[config.mk]
export PLATFORM = ihp-sg13g2
export DESIGN_NAME = bmem_line_adapter
export DESIGN_NICKNAME = d
export VERILOG_FILES = /design/src/rtl/bmem_line_adapter.sv
export SDC_FILE = /design/constraint.sdc
export NUM_CORES = 2
export LEC_CHECK = 0
export ABC_AREA = 1
export ABC_CLOCK_PERIOD_IN_PS = 900
export BUFFER_PORTS_ARGS = -buffer_cell sg13g2_buf_4
export CORE_ASPECT_RATIO = 2
export CORE_MARGIN = 20
export CORE_UTILIZATION = 30
export CTS_BUF_LIST = sg13g2_buf_8
export CTS_CLUSTER_DIAMETER = 120
export DETAILED_ROUTE_END_ITERATION = 8
export PLACE_DENSITY = 0.51
export SYNTH_ARGS = -nofsm -noshare
export SYNTH_HDL_FRONTEND = slang
export SYNTH_SLANG_ARGS = --single-unit
[constraint.sdc]
create_clock -name clk -period 0.9 [get_ports clk]
set_input_delay 0.09 -clock clk [delete_from_list [all_inputs] [get_ports clk]]
set_output_delay 0.09 -clock clk [all_outputs]
set_load 0.03 [all_outputs]
[src/rtl/bmem_line_adapter.sv]
// Cache-line initiator for the banked memory port: one line fill or writeback per transaction.
// Optional RADDR_CHECK_EN: read beats filtered by bmem_raddr tag, sticky err on stray/mismatched beats.
module bmem_line_adapter #(
    parameter int ADDR_W    = 32,
    parameter int DATA_W    = 64,
    parameter int BURST_LEN = 4,
    localparam int LINE_W   = BURST_LEN * DATA_W
) (
    input  logic              clk,
    input  logic              rst,
    input  logic [ADDR_W-1:0] dfp_addr,
    input  logic              dfp_read,
    input  logic              dfp_write,
    input  logic [LINE_W-1:0] dfp_wdata,
    output logic [LINE_W-1:0] dfp_rdata,
    output logic              dfp_resp,
    output logic [ADDR_W-1:0] bmem_addr,
    output logic              bmem_read,
    output logic              bmem_write,
    output logic [DATA_W-1:0] bmem_wdata,
    input  logic              bmem_ready,
    input  logic [ADDR_W-1:0] bmem_raddr,
    input  logic [DATA_W-1:0] bmem_rdata,
    input  logic              bmem_rvalid,
    output logic              err
);

    localparam int OFF_W = $clog2(LINE_W / 8);
    localparam int CNT_W = (BURST_LEN > 1) ? $clog2(BURST_LEN) : 1;
    localparam logic [CNT_W-1:0] LAST_BEAT = CNT_W'(BURST_LEN - 1);

    typedef enum logic [2:0] {IDLE, RD_CMD, RD_WAIT, WR_BURST, DONE} state_t;

    state_t                           state;
    logic [CNT_W-1:0]                 beat_cnt;
    logic [BURST_LEN-1:0][DATA_W-1:0] wr_line;
    logic [BURST_LEN-1:0][DATA_W-1:0] fill_line;
    logic [BURST_LEN-1:0][DATA_W-1:0] fill_next;
    logic [ADDR_W-1:0]                line_addr;
    logic                             beat_ok;
    logic                             unused_low;

    assign line_addr  = {dfp_addr[ADDR_W-1:OFF_W], {OFF_W{1'b0}}};
    assign unused_low = ^dfp_addr[OFF_W-1:0];

    // Beat 0 waits for ready; the rest of the burst streams regardless of ready.
    assign bmem_write = (state == WR_BURST) && ((beat_cnt != '0) || bmem_ready);
    assign bmem_wdata = (state == WR_BURST) ? wr_line[beat_cnt] : '0;

    always_comb begin
        fill_next           = fill_line;
        fill_next[beat_cnt] = bmem_rdata;
    end

`ifdef RADDR_CHECK_EN
    assign beat_ok = bmem_rvalid && (bmem_raddr == bmem_addr);

    always_ff @(posedge clk) begin
        if (rst)
            err <= 1'b0;
        else if (bmem_rvalid && ((state != RD_WAIT) || (bmem_raddr != bmem_addr)))
            err <= 1'b1;
    end
`else
    logic unused_raddr;
    assign unused_raddr = ^bmem_raddr;
    assign beat_ok      = bmem_rvalid;
    assign err          = 1'b0;
`endif

    always_ff @(posedge clk) begin
        if (rst) begin
            state     <= IDLE;
            beat_cnt  <= '0;
            wr_line   <= '0;
            fill_line <= '0;
            dfp_rdata <= '0;
            dfp_resp  <= 1'b0;
            bmem_addr <= '0;
            bmem_read <= 1'b0;
        end else begin
            dfp_resp <= 1'b0;
            case (state)
                IDLE: begin
                    beat_cnt <= '0;
                    if (dfp_write) begin
                        bmem_addr <= line_addr;
                        wr_line   <= dfp_wdata;
                        state     <= WR_BURST;
                    end else if (dfp_read) begin
                        bmem_addr <= line_addr;
                        bmem_read <= 1'b1;
                        state     <= RD_CMD;
                    end
                end
                RD_CMD: begin
                    if (bmem_ready) begin
                        bmem_read <= 1'b0;
                        state     <= RD_WAIT;
                    end
                end
                RD_WAIT: begin
                    if (beat_ok) begin
                        fill_line <= fill_next;
                        beat_cnt  <= beat_cnt + CNT_W'(1);
                        if (beat_cnt == LAST_BEAT) begin
                            // Publish the line only once complete so dfp_rdata holds the previous fill meanwhile.
                            dfp_rdata <= fill_next;
                            dfp_resp  <= 1'b1;
                            state     <= DONE;
                        end
                    end
                end
                WR_BURST: begin
                    if (bmem_write) begin
                        beat_cnt <= beat_cnt + CNT_W'(1);
                        if (beat_cnt == LAST_BEAT) begin
                            dfp_resp <= 1'b1;
                            state    <= DONE;
                        end
                    end
                end
                DONE: begin
                    state <= IDLE;
                end
                default: state <= IDLE;
            endcase
        end
    end

endmodule

### Word-level counts from Yosys, hierarchy flattened

Cells that the tools add are included.
Widths: inputs -> output; s select.

| word-level totals | value |
|---|---|
| input port bits | 390 |
| register bits after elaboration | 807 |

| cells by class | value |
|---|---|
| magnitude comparators | 2 |
| add/subtract/negate cells | 1 |
| reduce and logical (&&, ||, !) cells | 15 |
| multiplexer cells | 26 |
| equality and inequality tests | 10 |

Operators with widths:

| operator | number |
|---|---|
| $bwmux 256 | 1 |
| $mux 64 | 3 |
| $bmux 64 s2 | 1 |
| $demux 64 s2 | 1 |
| $mux 32 | 2 |
| $mux 3 | 6 |
| $pmux 3 s4 | 1 |
| $ne 2x2->1 const B | 5 |
| $reduce_and 4->1 | 2 |
| $eq 3x2->1 const B | 2 |
| $mux 1 | 6 |
| $pmux 2 s3 | 1 |
| $reduce_and 2->1 | 3 |
| $reduce_and 3->1 | 2 |
| $reduce_bool 2->1 | 3 |
| $mux 2 | 2 |
| $pmux 1 s2 | 2 |
| $eq 3x1->1 const B | 1 |
| $logic_not 3->1 | 1 |
| $lt 2x3->1 const B | 1 |
| $ne 3x3->1 const B | 1 |
| $reduce_bool 3->1 | 1 |
| $add 2x1->2 const B | 1 |
| $eq 2x2->1 const B | 1 |
| 3 further kinds | 4 |

### Logic depth before layout (Yosys ltp)

| logic depth | value |
|---|---|
| word-level depth | 5 |
| depth in mapped cells | 9 |

### Least setup slack after synthesis

OpenSTA, ideal clock, no wires.

| timing path | value |
|---|---|
| path kind | reg2out |
| from | register beat_cnt[0] |
| to | output bmem_wdata[10] |
| arrival time | 0.968 ns |
| path slack | -0.158 ns |
| stages on the path, launching flop included | 10 |
| data required time | 0.810 ns |
| path buffers | 4 |
| cell sequence | dfrbpq_1 -> inv_1 -> nand2_1 -> buf_2 -> buf_8 -> inv_1 -> buf_8 -> buf_2 -> a22oi_1 -> a21oi_1 |

| between the ends | value |
|---|---|
| cells in the longest elaborated chain, start to end | 3 |

Ends and longest elaborated chain:

| item | line | RTL |
|---|---|---|
| start: declaration | 35 | `logic [CNT_W-1:0] beat_cnt;` |
| start signal: assignment | 105 | `beat_cnt <= beat_cnt + CNT_W'(1);` |
| start signal: assignment | 116 | `beat_cnt <= beat_cnt + CNT_W'(1);` |
| $bmux 64 s2 | 48 | `assign bmem_wdata = (state == WR_BURST) ? wr_line[beat_cnt] : '0;` |
| $mux 64 (not written as such) | 48 |  |
| $mux 64 | 48 |  |
| end: declaration | 20 | `output logic [DATA_W-1:0] bmem_wdata,` |

No other way between the ends. The select of a mux whose other input is x is not followed.

### Worst setup path in the final report

| timing path | value |
|---|---|
| from | register beat_cnt[0] |
| to | output bmem_wdata[29] |

The elaborated chain is that of the path after synthesis.

==> metrics.csv <==
metric;value;unit
Metal2 Wirelength;103000;um
vias per cell;5.23;
worst setup margin;-0.648;ns
CTS Buf Count;112;
initial core utilization;0.303;
R2R setup slack;-0.50;ns
initial antenna violation count;1;
Worst path max stage delay;0.22;ns
r2r worst-path depth;16;
Routed Antenna Nets;0;
Metal3 routed WL;78200;um
Synth-to-Final Area Change;56.3;%
Max Root-Sink Buffers;3;
share of layout cells above drive strength 1;0.236;
worst reg2reg startpoint;beat_cnt[0];
crit end category;output pin;
most frequent CP cell;buf_8;
pre-CTS setup slack;-0.603;ns
largest net degree at the start of global routing;17;
Clock Latency Late Sink;0.43;ns
Max Freq;646;MHz
Die W;366;um
Critical path origin;beat_cnt[0];
WL final;184000;um
I/O pins;746;
root buffer cell;buf_8;
DP Area;0.0848;sq mm
final setup skew;0.0181;ns
Die Span Y;691;um
Power Dens Cells;1060;mW/mm^2
Netlist cell types;19;
Reg clk slew, reported paths;0.04;ns
Req. time, crit path;0.81;ns
die footprint;0.253;sq mm
status;complete, but fails checks;
Avg Cell Area, Syn;16.0;sq um
# nets final;6761;
violated checks;max-fanout violations, negative setup slack;
Least-Margin Pin Slew;0.310;ns
TritonCTS clock tree;done;
RSZ-0062 raised after global routing;yes;
vias post-DR;33329;
Finish-stage setup viols;805;
post-synth top area cell;dfrbpq_1;
Max VDD drop;50200;uV
Critical Path End;bmem_wdata[29];
Mapped Area;0.0636;sq mm
most common cell after layout, fill and taps aside;o21ai_1;
FF-to-FF End;beat_cnt[1];
Syn Inst Count;3983;
CP max stage cell;dfrbpq_2;
Final Power;105;mW
synth top area cells;dfrbpq_1, o21ai_1, a21oi_1;
tap cells;0;
wire length per cell;28.9;um
Hold/Removal Path Class;primary input to flip-flop;
Detailed Place HPWL;148000;um
Detailed Routing Iterations Pass 1;4;
clock sinks;738;
Hold WS;0.135;ns
DRT iter0 DRCs;1574;
H-tree depth;4;
period utilization;1.72;
Synthesis Warnings;1;
gr usage total;0.0927;
most frequent cells in the layout;o21ai_1, inv_1, tiehi;
first-pass GRT wire length;265000;um
Rows;171;
Hold Fails Final Rpt;0;
Max Cap Viol;0;
crit path kind;flip-flop to output pin;
critical path arrival;1.46;ns
nature of the critical path startpoint;flip-flop;
Synth Register Bits;738;
gr ovfl total;0;
IO buf count;702;
crit-path cells;buf_8 -> inv_8 -> nand2_2 -> inv_4 -> buf_16 -> buf_1 -> buf_8 -> a22oi_1 -> a21oi_2 -> buf_8;
Max FO, Critical Path;7;
Routability Congestion;0.624;
LEAKAGE;7760;nW
Synth top area share;0.569;
max_slew headroom;0.876;
post-layout min period;1.55;ns
vias in the first global route;34017;
# DRC;0;
Metal4 wire len;2810;um
max-fanout violation count;1;
core box area;0.210;sq mm
Max Slew Vio Count;0;
post-route cell area;0.0994;sq mm
sequential share of the synthesized area;0.569;
==> flip-flops by register name, indices dropped and copies added (netlist names) <==
| name | cells |
|---|---|
| bmem_read | 1 |
| state | 3 |
| beat_cnt | 2 |
| dfp_rdata | 256 |
| dfp_resp | 1 |
| fill_line | 192 |
| wr_line | 256 |
| bmem_addr | 27 |
==> worst min-delay path by stage <==
stage                               from      endpoint  slack (ns)  cells after the start
final                                rst  wr_line[192]        0.13                      5
after global routing                 rst  wr_line[192]        0.02                      5
after CTS                            rst  wr_line[192]        0.05                      5
after detailed placement  dfp_wdata[119]  wr_line[119]        0.26                      3
after global placement    dfp_wdata[253]  wr_line[253]        0.25                      3
after floorplan           dfp_wdata[255]  wr_line[255]        0.19                      2
==> synth_stat cells <==
cell / count
o21ai_1: 886
a21oi_1: 811
inv_1: 787
dfrbpq_1: 738
nand2_1: 200
a22oi_1: 128
buf_2: 126
buf_1: 82
nor2_1: 75
buf_4: 71
buf_8: 59
nand3_1: 7
nand2_2: 3
nor2_2: 3
nor2b_1: 2
nor3_1: 2
nand2b_1: 1
tiehi: 1
tielo: 1
==> area by class of cell <==
type                            instances  area (sq um)
Sequential cell                       738         36200
Multi-Input combinational cell       2118         19500
Clock inverter                          5          56.2
Antenna cell                            1          5.44
Tie cell                              744          5400
Clock buffer                          113          2670
Timing Repair Buffer                 1870         31200
Inverter                              787          4320
Fill cell                           12269        111000
==> timing repair <==
action                                  CTS  global route
pin swaps                                94           145
setup buffers                            71            57
setup endpoints to repair              1043          1088
resized for setup                       348           224
hold buffers                            351             0
endpoints found under the hold margin   524             0
==> stage by stage <==
step	util	TNS [ns]	instances
floorplan	-	-57.99	4725
CTS	0.463	-289.12	6338
finish	0.473	-258.19	6376
global placement	0.403	-272.74	5799
detailed placement	0.403	-275.76	5807
global route	0.473	-386.45	6376
==> worst max-delay path, delay by kind of cell, from the launching register on <==
kind            cells  cell delay [ns]
simple gates        1             0.05
buf+inv             7             0.50
compound gates      2             0.25
flops               1             0.22
==> cell families after synthesis <==
logic type | share of synthesized area
simple gates | 0.0341
other cells | 0.000228
flops | 0.569
compound gates | 0.264
buf+inv | 0.133
==> metal layers <==
| layer | vias to the layer above | part of all wire | GRT usage |
|---|---|---|---|
| Metal1 | 17756 | - | - |
| Metal2 | 15119 | 0.56 | 0.239 |
| Metal3 | 454 | 0.42 | 0.140 |
| Metal4 | 0 | 0.015 | 0.000481 |
| Metal5 | - | 0 | 0 |
==> power breakdown <==
group | total, mW | switching [mW] | internal (mW)
Sequential | 54.0 | 1.90 | 52.1
Clock | 18.1 | 8.83 | 9.30
Combinational | 33.1 | 16.2 | 16.9
Total | 105 | 26.9 | 78.3
Note: power is estimated with default switching activity, not from simulation.
